`src/rtl/shift_pkg.sv`:
```
// Shared encodings for the iterative shifter: op codes, FSM states, default width.
package shift_pkg;

  localparam int DEF_WIDTH = 32;

  typedef enum logic [1:0] {
    SH_SLL = 2'b00,
    SH_SRL = 2'b01,
    SH_SRA = 2'b10,
    SH_ROR = 2'b11
  } op_e;

  typedef enum logic [1:0] {
    S_IDLE  = 2'b00,
    S_SHIFT = 2'b01,
    S_DONE  = 2'b10
  } state_e;

endpackage

```
`src/rtl/shift_step.sv`:
```
// Combinational single-position shift of a WIDTH-bit word, selected by op.
module shift_step
  import shift_pkg::*;
#(
  parameter int WIDTH = DEF_WIDTH
) (
  input  logic [WIDTH-1:0] a,
  input  logic [1:0]       op,
  output logic [WIDTH-1:0] y
);

  always_comb begin
    y = {a[WIDTH-2:0], 1'b0};
    case (op_e'(op))
      SH_SLL:  y = {a[WIDTH-2:0], 1'b0};
      SH_SRL:  y = {1'b0, a[WIDTH-1:1]};
      SH_SRA:  y = {a[WIDTH-1], a[WIDTH-1:1]};
      SH_ROR:  y = {a[0], a[WIDTH-1:1]};
      default: y = {a[WIDTH-2:0], 1'b0};
    endcase
  end

endmodule

```
`src/rtl/shift_sequencer.sv`:
```
// Iterative variable-amount shifter: one bit per cycle, start/busy/done handshake.
module shift_sequencer
  import shift_pkg::*;
#(
  parameter int WIDTH   = DEF_WIDTH,
  parameter int SHAMT_W = 5
) (
  input  logic               clk,
  input  logic               rst,
  input  logic               start,
  input  logic [1:0]         op,
  input  logic [WIDTH-1:0]   data,
  input  logic [SHAMT_W-1:0] shamt,
  output logic               busy,
  output logic               done,
  output logic [WIDTH-1:0]   result
);

  state_e             state_q, state_d;
  logic [WIDTH-1:0]   acc, acc_step;
  logic [SHAMT_W-1:0] cnt;
  logic [1:0]         op_r;

  shift_step #(.WIDTH(WIDTH)) u_step (
    .a  (acc),
    .op (op_r),
    .y  (acc_step)
  );

  always_ff @(posedge clk) begin
    if (rst) state_q <= S_IDLE;
    else     state_q <= state_d;
  end

  always_comb begin
    state_d = state_q;
    case (state_q)
      S_IDLE:  if (start) state_d = (shamt == '0) ? S_DONE : S_SHIFT;
      S_SHIFT: if (cnt == SHAMT_W'(1)) state_d = S_DONE;
      S_DONE:  state_d = S_IDLE;
      default: state_d = S_IDLE;
    endcase
  end

  always_comb begin
    busy = (state_q != S_IDLE);
    done = (state_q == S_DONE);
  end

  // result is loaded only on the edge that enters DONE, so it holds through IDLE/SHIFT
  always_ff @(posedge clk) begin
    if (rst) begin
      acc    <= '0;
      cnt    <= '0;
      op_r   <= SH_SLL;
      result <= '0;
    end else begin
      case (state_q)
        S_IDLE: if (start) begin
          acc  <= data;
          cnt  <= shamt;
          op_r <= op;
          if (shamt == '0) result <= data;
        end
        S_SHIFT: begin
          acc <= acc_step;
          cnt <= cnt - 1'b1;
          if (cnt == SHAMT_W'(1)) result <= acc_step;
        end
        default: ;
      endcase
    end
  end

endmodule

```
`config.mk`:
```
export PLATFORM = asap7
export DESIGN_NAME = shift_sequencer
export DESIGN_NICKNAME = d
export VERILOG_FILES = /design/src/rtl/shift_pkg.sv /design/src/rtl/shift_step.sv /design/src/rtl/shift_sequencer.sv
export SDC_FILE = /design/constraint.sdc
export NUM_CORES = 1
export LEC_CHECK = 0
export BUFFER_PORTS_ARGS = -buffer_cell BUFx2_ASAP7_75t_R
export CORE_MARGIN = 3
export CORE_UTILIZATION = 52
export CORNER = WC
export CTS_CLUSTER_DIAMETER = 8
export CTS_CLUSTER_SIZE = 14
export DETAILED_ROUTE_END_ITERATION = 7
export PLACE_DENSITY = 0.78
export SYNTH_ARGS = -nofsm -noshare
export SYNTH_HDL_FRONTEND = slang
export SYNTH_SLANG_ARGS = --single-unit
export TNS_END_PERCENT = 20
```
`constraint.sdc`:
```
# times in ps, capacitances in fF
create_clock -name clk -period 386 [get_ports clk]
set_clock_uncertainty 20 [all_clocks]
set_input_delay 77.2 -clock clk [delete_from_list [all_inputs] [get_ports clk]]
set_output_delay 77.2 -clock clk [all_outputs]
set_load 5 [all_outputs]
```
Word-level counts from Yosys, hierarchy flattened
Cells that the tools add are included.
- word-level logic and storage cells: 37
- output and inout bits: 34
- bits in registers: 73
- bits of input ports: 42
- reductions and logical operators: 9
- add/subtract/negate cells: 1
- multiplexer cells: 13
- equality and inequality tests: 9
- operators with widths (operator ; count):
    32-bit 2-to-1 mux ; 4
    32-bit one-hot mux with 2 select lines ; 2
    32-bit one-hot mux with 4 select lines ; 1
    5-bit one-hot mux with 2 select lines ; 1
    2-bit equality test, second input constant ; 3
    2-bit 2-to-1 mux ; 3
    2-bit inequality test, second input constant ; 3
    2-bit AND reduction ; 3
    5-bit by 1-bit equality test with 1-bit output, second input constant ; 1
    5-bit zero test ; 1
    5-bit 2-to-1 mux ; 1
    5-bit by 1-bit subtractor with 5-bit output, second input constant ; 1
    2-bit by 1-bit equality test with 1-bit output, second input constant ; 2
    2-bit zero test ; 2
    2-bit one-hot mux with 2 select lines ; 1
    4-bit AND reduction ; 1
    2-bit nonzero test ; 2

Longest topological paths before layout
Gate-level depths: netlist (run 1).
- word-level depth: 4
- mapped depth: 7
- mapped depth without buffers: 4

Cells and area by module
Synthesis (run 1) repeated with hierarchy kept, for this count alone.
- cell total of the unflattened synthesis: 535
- area, all modules: 66.878 um2
- by module, submodules not included (module ; sequential area each (um2) ; times used ; area an instance (um2) ; cells an instance):
    shift_sequencer ; 21.287 ; 1 ; 59.836 ; 462
    shift_step ; 0.000 ; 1 ; 7.042 ; 73

Worst setup path before layout (run 1)
OpenSTA, ideal clock, no wires.
- path kind: reg-to-reg
- from: reg state_q[0]
- to: reg state_q[1]
- cell stages (with the launch flop): 8
- buffers on the path: 3
- clock period less this slack: 403.5 ps
- path slack: -17.5 ps
- required time: 337.8 ps
- library setup time: 28.2 ps
- arrival time: 355.2 ps
- path through: DFFHQNx1 -> INVx1 -> AND4x1 -> BUFx6f -> AO21x2 -> BUFx12f -> BUFx12f -> AND2x2
- longest elaborated chain between the ends: 3
- elaborated cells on any way between the ends: 6
- classes of those cells: eq/ne: 3; mux: 1; reduce/logical: 2
- RTL lines (element ; RTL line ; RTL):
    start: declaration ; shift_sequencer.sv:19 ; state_e state_q, state_d;
    start signal: assignment ; shift_sequencer.sv:32 ; else state_q <= state_d;
    2-bit by 1-bit equality test with 1-bit output / 2-bit zero test (equally long branches) ; shift_sequencer.sv:37 ; case (state_q)
    2-bit inequality test (no source line) ; -- ;
    2-bit AND reduction (no source line) ; -- ;
Several ways; a longest one is shown, not always the timed one.
A chain may end at the register's enable or synchronous reset.

Worst setup path after layout (run 1)
- from: reg state_q[0]
- to: reg result[31]
- longest elaborated chain between the ends: 3
- elaborated cells on any way between the ends: 8
- classes of those cells: eq/ne: 4; mux: 1; reduce/logical: 3
- RTL lines (element ; RTL line ; RTL):
    2-bit by 1-bit equality test with 1-bit output / 2-bit zero test (equally long branches) ; shift_sequencer.sv:58 ; case (state_q)
    2-bit inequality test (no source line) / 2-bit nonzero test (equally long branches) ; -- ;
    4-bit AND reduction (no source line) ; -- ;
    end signal: assignment ; shift_sequencer.sv:63 ; if (shamt == '0) result <= data;
    end signal: assignment ; shift_sequencer.sv:68 ; if (cnt == SHAMT_W'(1)) result <= acc_step;
    end: declaration ; shift_sequencer.sv:16 ; output logic [WIDTH-1:0] result
Several ways; a longest one is shown, not always the timed one.

==> results of run 1 <==
[cell type report]
cell class / instances / area [um^2] / area share
clock buffer: 16 / 1.87 / 0.0256
sequential: 73 / 21.3 / 0.293
tap: 78 / 2.27 / 0.0312
multi-input combinational: 303 / 33.9 / 0.465
timing repair buffer: 132 / 11.4 / 0.156
inverter: 46 / 2.10 / 0.0288
[cell usage after synthesis (all sizes together)]
cell type	n
OR5	1
DFFHQN	73
AO32	2
AND4	4
AO211	1
NOR3	1
BUF	51
AOI211	4
OR2	3
OR3	2
AND2	5
INV	46
NAND2	7
OA21	36
AO221	1
OAI21	31
AND5	1
OA211	6
AOI21	33
AOI221	32
AO22	1
AND3	34
AO21	67
NOR2	31
[registers in the layout, indices dropped and copies added, names as in the netlist]
register  count
acc          32
cnt           5
op_r          2
result       32
state_q       2
[cells by family (layout without fill, tap and decap cells)]
kind of cell           after synthesis  after routing  share of synthesized area
AOI/OAI and AO/OA                  214            214                      0.417
buffers and inverters               97            194                      0.108
DFF                                 73             73                      0.346
and+or+nand+nor                     89             89                      0.129
[critical path: cells and delay by family, from the launching register on]
kind                   cells  cell delay [ps]
AO/OA/AOI/OAI              2               88
AND/OR/NAND/NOR            1               65
buffers and inverters      3               94
flip-flops                 1              107
[worst max-delay path by stage]
stage	start	cells after the start	to
2_1_floorplan	cnt[3]	7	result[31]
3_3_place_gp	state_q[0]	5	result[0]
3_5_place_dp	state_q[0]	5	result[1]
4_1_cts	state_q[0]	3	done
5_1_grt	state_q[1]	3	busy
6_report	state_q[0]	6	result[31]
[placed cells by master (no fill, tap or decap), types with 3 or more instances in the layout]
cell type    n
BUFx2      100
DFFHQNx1    70
AO21x1      65
INVx1       44
OA21x2      36
AND3x1      34
AOI21x1     33
AOI221x1    32
OAI21x1     31
NOR2x1      31
BUFx6f      19
BUFx3       12
BUFx4        9
NAND2x1      6
OA211x2      6
AOI211x1     4
BUFx4f       4
AND2x2       3
OR2x2        3
BUFx10       3
DFFHQNx2     3
[through the flow]
stage / cells / total power (W) / hold slack (ps)
2_1_floorplan: 473 / 0.000337 / 79.1
3_3_place_gp: 615 / 0.000361 / 83.0
3_5_place_dp: 615 / 0.000363 / 83.7
4_1_cts: 643 / 0.000488 / 8.17
5_1_grt: 648 / 0.000505 / 5.35
6_report: 648 / 0.000491 / 9.94
[per-layer routing]
layer  GRT usage  vias up  share of wire
M1             -     1856              -
M2         0.134     2619           0.35
M3         0.119      343           0.47
M4        0.0283       57           0.13
M5        0.0228        0          0.048
M6             0        0              0
M7             0        -              0
[repair_timing]
action | CTS | global route
resized for setup | 31 | 6
pin swaps | 3 | 2
gates cloned | 3 | 0
setup buffers | 9 | 5
hold endpoints to repair | 0 | 0
setup endpoints to repair | 17 | 45
[power groups by stage]
stage | clock network (W) | logic, W | registers (W)
finish | 0.000127 | 0.000156 | 0.000208
global route | 0.000134 | 0.000163 | 0.000208
CTS | 0.000128 | 0.000153 | 0.000208
detailed placement | 0 | 0.000148 | 0.000215
global placement | 0 | 0.000147 | 0.000215
floorplan | 0 | 0.000123 | 0.000213
==> results.yml, run 1 <==
worst_setup_path:
  crit_fanout: 7
  r2r-start: "state_q[0]"
  slowest_delay_ps: 107
  crit_chain: "BUFx6f, INVx5, AND4x2, AO21x2, BUFx3, AO21x1"
  slowest_stage: "DFFHQNx2"
  endpoint_kind: "flop"
  cp_data_required_time_ps: 438
  rr_worst_depth: 6
  critPathArrivalTime_ps: 447
  worst-setup-path-type: "reg -> reg"
  r2r_setup_slack_ps: -9
  startpoint_type: "flop"
  worstReg2RegEnd: "result[31]"
layout:
  final_core_util: 0.637
  area_growth_pct: 18.2
  nets: 607
  final_area_um2: 72.8
  antenna-diode-count: 0
  fillerInstances: 568
  drive_gt1_frac: 0.367
sta:
  hold_viol: 0
  timing.final.crit_period_ps: 395
  tightest_slew_ps: 98.1
  min_period_over_period: 1.02
  setup_viol: 24
  setup_ws_ps: -9.22
  slew_headroom: 0.693
  fmax_mhz: 2530
  slew_violations: 0
  rsz0062_at_grt: "true"
  setup_tns_ps: -86.1
clocking:
  cts_tree: "done"
  clk_latency_ps: 92
  cts.clk_slew.worst_paths_ps: 36
  h-tree-depth: 3
  ctsHoldBuffers: 0
  clockBufferDepth: 2
  cts_root_buf: "BUFx4"
  cts_made_buffers: 9
  numClockSinks: 73
drt:
  wire_per_inst_um: 2.32
  drtPass1Iterations: 4
  dr_wl_m4_um: 195
  routed_wl_mm: 1.51
  wirelength_m2_um: 531
  vias: 4875
  drtIter0Drc: 108
  viasPerCell: 7.52
  drc: 0
  route.antenna.remaining_nets: 0
  wl_m3_um: 707
floorplan:
  die_area_um2: 285
  core_area_um2: 114
  fp.dieH_um: 16.9
  row_count: 39
  ios: 76
  start_util: 0.539
  fp.dieW_um: 16.9
power_and_ir_drop:
  p_sw_w: 0.000151
  pwr-share-comb: 0.318
  p_leak_nw: 898
  p_per_area_nw_per_um2: 6740
  p_seq_frac: 0.423
  p_int_w: 0.000338
  p_clk_frac: 0.259
  power_switching_share: 0.308
  irDropWorstVdd_mv: 3.37
yosys:
  yosys_warnings: 1
  ys_seq_elements: 73
  synth_top_area_share: 0.346
  synth.area.top_cells: "DFFHQNx1 (35%), AOI221x1 (11%), AO21x1 (9.4%)"
  yosysTopAreaCell: "DFFHQNx1"
  netlist_area_um2: 61.6
  syn_avg_cell_area_um2: 0.130
  synth_seq_area_share: 0.346
  synthCells: 473
  synth_cell_type_count: 29
  synth_nets: 515
global_routing:
  overflow: 0
  grt_max_degree: 33
  grt_pass1_wl_mm: 2.31
  grt_usage: 0.0623
  grt_pass1_vias: 4400
placed_design:
  dpl.hpwl_mm: 1.10
  placed_cell_area_um2: 68.7
  port_buffers: 75
  place.gp.congestion: 0.542
  place_ws_ps: 1.57
worst_hold_path:
  holdPathEnd: "op_r[1]"
  worstHoldPathType: "in -> reg"
  hp-start: "op[1]"
  holdPathStages: 2
status:
  failed_checks: "negative setup slack"
  status: "finished with violations"
flow_run:
  drv_cap: 0
Power figures use the tool's default switching activity.
==> run 2: changes to the inputs <==
Settings changed: REMOVE_ABC_BUFFERS set to 1.
==> results.yml, run 2 (synthesis results as in run 1) <==
status:
  status: "finished with violations"
  failed_checks: "negative setup slack"
global_routing:
  grt_pass1_wl_mm: 2.29
  grt_max_degree: 34
  grt_usage: 0.0613
  grt_pass1_vias: 4404
  overflow: 0
worst_setup_path:
  cp_data_required_time_ps: 289
  startpoint_type: "flop"
  worst-setup-path-type: "reg -> out"
  critPathArrivalTime_ps: 295
  endpoint_kind: "primary output"
  crit_fanout: 5
drt:
  viasPerCell: 7.41
  vias: 4676
  drtIter0Drc: 105
  wire_per_inst_um: 2.32
  drtPass1Iterations: 3
  wl_m3_um: 649
  drc: 0
  routed_wl_mm: 1.46
  dr_wl_m4_um: 197
  wirelength_m2_um: 529
  route.antenna.remaining_nets: 0
power_and_ir_drop:
  p_per_area_nw_per_um2: 6900
  power_w: 0.000494
  p_seq_frac: 0.420
  p_int_w: 0.000344
  p_clk_frac: 0.273
  power_switching_share: 0.302
  pwr-share-comb: 0.307
  irDropWorstVdd_mv: 4.34
  p_sw_w: 0.000149
  p_leak_nw: 875
sta:
  setup_ws_ps: -6.44
  hold_slack_ps: 14.3
  timing.final.crit_period_ps: 392
  rsz0062_at_grt: "true"
  hold_viol: 0
  tightest_slew_ps: 127
  fmax_mhz: 2550
  min_period_over_period: 1.02
  setup_viol: 2
  slew_violations: 0
  slew_headroom: 0.602
layout:
  area_growth_pct: 16.4
  stdcell_count: 631
  reg_top3: "acc (32), result (32), cnt (5)"
  final_common_cell: "BUFx2"
  final_area_um2: 71.7
  nets: 591
  antenna-diode-count: 0
  drive_gt1_frac: 0.347
  final_core_util: 0.627
  final_cell_mix: "BUFx2 (87), DFFHQNx1 (70), AO21x1 (65)"
floorplan:
  core_area_um2: 114
  fp.dieH_um: 16.9
  start_util: 0.539
  row_count: 39
  fp.dieW_um: 16.9
  die_area_um2: 285
  ios: 76
placed_design:
  dpl.hpwl_mm: 1.07
  dp.cells: 607
  place.gp.congestion: 0.538
  port_buffers: 75
  placed_cell_area_um2: 68.1
clocking:
  clk_latency_ps: 91
  numClockSinks: 73
  cts.clk_slew.worst_paths_ps: 35
  cts_made_buffers: 9
  cts_tree: "done"
  h-tree-depth: 3
  clockBufferDepth: 2
  cts_root_buf: "BUFx4"
worst_hold_path:
  worstHoldPathType: "in -> reg"
flow_run:
  drv_cap: 0
==> run 2: changes by cell type in the layout (fill, tap and decap cells not counted), sizes merged <==
cell  before  now
BUF      148  131
==> run 2: final timing paths <==
check / from / end / slack [ps] / cells after the start
setup / recovery: state_q[0] / done / -6 / 3
hold / removal: op[0] / op_r[0] / 14 / 2
hold reg to reg: acc[14] / acc[14] / 85 / 2
setup reg to reg: state_q[0] / acc[0] / 4 / 6
==> run 2: per-layer routing <==
metal | track usage | vias up | share of wire
M1 | - | 1823 | -
M6 | 0 | 0 | 0
M3 | 0.110 | 306 | 0.44
M5 | 0.0248 | 0 | 0.059
M7 | 0 | - | 0
M4 | 0.0303 | 65 | 0.13
M2 | 0.136 | 2482 | 0.36
==> run 2: area by class of cell <==
class,instances,area (um^2)
Fill cell,597,42.6
Multi-Input combinational cell,303,33.8
Sequential cell,73,21.3
Timing Repair Buffer,116,10.2
Tap cell,78,2.27
Inverter,46,2.07
Clock buffer,15,1.98
==> run 2: power groups by stage <==
stage          registers (W)  logic [W]  clock network, W
6_report            0.000208   0.000152          0.000135
5_1_grt             0.000208   0.000159          0.000141
4_1_cts             0.000207   0.000151          0.000135
3_5_place_dp        0.000214   0.000148                 0
3_3_place_gp        0.000214   0.000147                 0
2_1_floorplan       0.000219   0.000108                 0
==> run 2: what timing repair did <==
item,CTS,global route
pin swaps,0,1
resized for setup,14,16
gates cloned,0,0
setup endpoints to repair,32,38
hold buffers,0,0
setup buffers,8,1
==> run 2: stage by stage <==
stage	setup TNS, ps	setup WS [ps]
2_1_floorplan	-30850	-531
3_3_place_gp	0	2.61
3_5_place_dp	0	0.920
4_1_cts	-5.89	-5.89
5_1_grt	-37.1	-16.5
6_report	-6.81	-6.44
==> run 2: worst max-delay path, stage by stage (launching register included) <==
cell and delay [ps]:
DFFHQNx2 104, BUFx6f 40, AND2x4 30, BUFx6f 29
==> run 3: changes to the inputs <==
Settings changed: CORE_UTILIZATION 52 to 53, PLACE_DENSITY 0.78 to 0.79, SYNTH_HIERARCHICAL set to 1, SYNTH_MINIMUM_KEEP_SIZE set to 0.
==> results.yml, run 3 <==
status:
  status: "finished with violations"
  failed_checks: "negative setup slack"
drt:
  drc: 0
  wirelength_m2_um: 579
  drtIter0Drc: 73
  route.antenna.remaining_nets: 0
  wire_per_inst_um: 2.25
  drtPass1Iterations: 4
  routed_wl_mm: 1.51
  vias: 4867
  highest_layer: "M5"
  dr_wl_m4_um: 191
  viasPerCell: 7.23
  wl_m3_um: 689
worst_setup_path:
  endpoint_kind: "flop"
  critPathTopFamily: "compound AO/OA/AOI/OAI gates"
  crit_fanout: 14
  crit_cells: 8
  critPathLaunch: "op_r[1]"
  crit_chain: "INVx2, NOR2x2, BUFx6f, AND2x4, AO21x2, AND3x1, AO21x1, OA211x2"
  slowest_stage: "DFFHQNx1"
  critPathArrivalTime_ps: 478
  slowest_delay_ps: 90
  crit_buf_inv: 2
  worst-setup-path-type: "reg -> reg"
  r2r-start: "op_r[1]"
  r2r_setup_slack_ps: -25
  rr_worst_depth: 8
  cp_data_required_time_ps: 453
  startpoint_type: "flop"
yosys:
  async_flop_share: 0
  synth_top_area_share: 0.318
  syn_avg_cell_area_um2: 0.125
  yosysTopAreaCell: "DFFHQNx1"
  yosys_warnings: 33
  synth.area.top_cells: "DFFHQNx1 (32%), AOI221x1 (10%), AOI211x1 (8.4%)"
  yosysMostFrequentCell: "INVx1"
  ys_seq_elements: 73
  synth_seq_area_share: 0.318
  netlist_top_cells_count: "INVx1 (74), DFFHQNx1 (73), BUFx2 (67)"
  synth_cell_type_count: 27
  netlist_area_um2: 66.9
  synth_ff_type: "DFFHQNx1"
  synthCells: 535
layout:
  final_common_cell: "BUFx2"
  stdcell_count: 673
  fillerInstances: 596
  reg_top3: "acc (32), result (32), cnt (5)"
  final_cell_mix: "BUFx2 (98), DFFHQNx1 (71), INVx1 (70)"
  antenna-diode-count: 0
  nets: 630
  area_growth_pct: 13.7
  drive_gt1_frac: 0.440
global_routing:
  grt_max_degree: 40
  overflow: 0
  grt_pass1_vias: 4511
  grt_usage: 0.0586
  grt_pass1_wl_mm: 2.31
sta:
  min_period_over_period: 1.06
  hold_slack_ps: 12.0
  slew_violations: 0
  fmax_mhz: 2430
  timing.final.crit_period_ps: 411
  slew_headroom: 0.426
  setup_viol: 44
  setup_ws_ps: -24.9
  hold_viol: 0
  tightest_slew_ps: 184
  rsz0062_at_grt: "true"
floorplan:
  start_util: 0.554
  core_area_um2: 121
  die_area_um2: 297
  fp.dieH_um: 17.2
  row_count: 40
  ios: 76
  fp.dieW_um: 17.2
worst_hold_path:
  worstHoldPathType: "in -> reg"
  holdPathStages: 3
  hp-start: "data[11]"
clocking:
  cts_tree: "done"
  cts.clk_slew.worst_paths_ps: 34
  cts_root_buf: "BUFx4"
  ctsHoldBuffers: 0
  clk_latency_ps: 92
  numClockSinks: 73
  h-tree-depth: 3
  cts_made_buffers: 9
  clockBufferDepth: 2
placed_design:
  place.gp.congestion: 0.544
  dpl.hpwl_mm: 1.07
  port_buffers: 75
  dp.cells: 642
flow_run:
  drv_cap: 0
power_and_ir_drop:
  irDropWorstVdd_mv: 3.90
  p_leak_nw: 971
  p_per_area_nw_per_um2: 6380
-- run 3: worst reg2reg max path, stage by stage, from the launching register on --
cell and delay [ps]:
DFFHQNx1 90, INVx2 30, NOR2x2 32, BUFx6f 41, AND2x4 32, AO21x2 39
AND3x1 32, AO21x1 39, OA211x2 50
-- run 3: metrics by stage --
step / setup WS (ps) / power [W] / cell area [um^2] / TNS [ps] / utilization
floorplan: -547 / 0.000327 / 59.7 / -37842 / -
global placement: -18.7 / 0.000357 / 71.0 / -649 / 0.588
detailed placement: -24.1 / 0.000359 / 71.0 / -841 / 0.588
CTS: -17.2 / 0.000476 / 74.3 / -42.8 / 0.615
global route: -32.6 / 0.000500 / 76.1 / -948 / 0.630
finish: -24.9 / 0.000485 / 76.1 / -415 / 0.630
-- run 3: final timing paths --
| path | end |
|---|---|
| setup / recovery | acc[16] |
| hold / removal | result[11] |
| setup reg to reg | acc[16] |
| hold reg to reg | result[7] |
-- run 3: what timing repair did --
item	CTS	global route
gates resized for setup	28	33
pin swaps	2	14
gates cloned	1	3
setup buffers	8	3
setup endpoints to repair	37	66
-- run 3: metal layers --
layer | global-route usage | up-vias
M7 | 0 | -
M6 | 0 | 0
M5 | 0.0199 | 0
M4 | 0.0324 | 45
M3 | 0.107 | 275
M2 | 0.127 | 2622
M1 | - | 1925
-- run 3: cell families after synthesis --
group | count (synthesis) | share of synthesized area
AOI/OAI and AO/OA | 181 | 0.363
buffers and inverters | 158 | 0.156
and+or+nand+nor | 123 | 0.163
DFF | 73 | 0.318
-- run 3: area by class of cell --
cell class	instances	area [um^2]	share of cell area
Sequential cell	73	21.3	0.280
Clock inverter	1	0.0729	0.000958
Inverter	75	3.40	0.0447
Tap cell	80	2.33	0.0307
Timing Repair Buffer	125	11.4	0.150
Clock buffer	15	1.62	0.0213
Multi-Input combinational cell	304	35.9	0.472
-- run 3: power by group --
| part | switching [W] | total, W | internal (W) |
|---|---|---|---|
| combinational | 0.0000779 | 0.000160 | 0.0000814 |
| clock | 0.0000605 | 0.000117 | 0.0000569 |
| sequential | 0.0000101 | 0.000207 | 0.000197 |
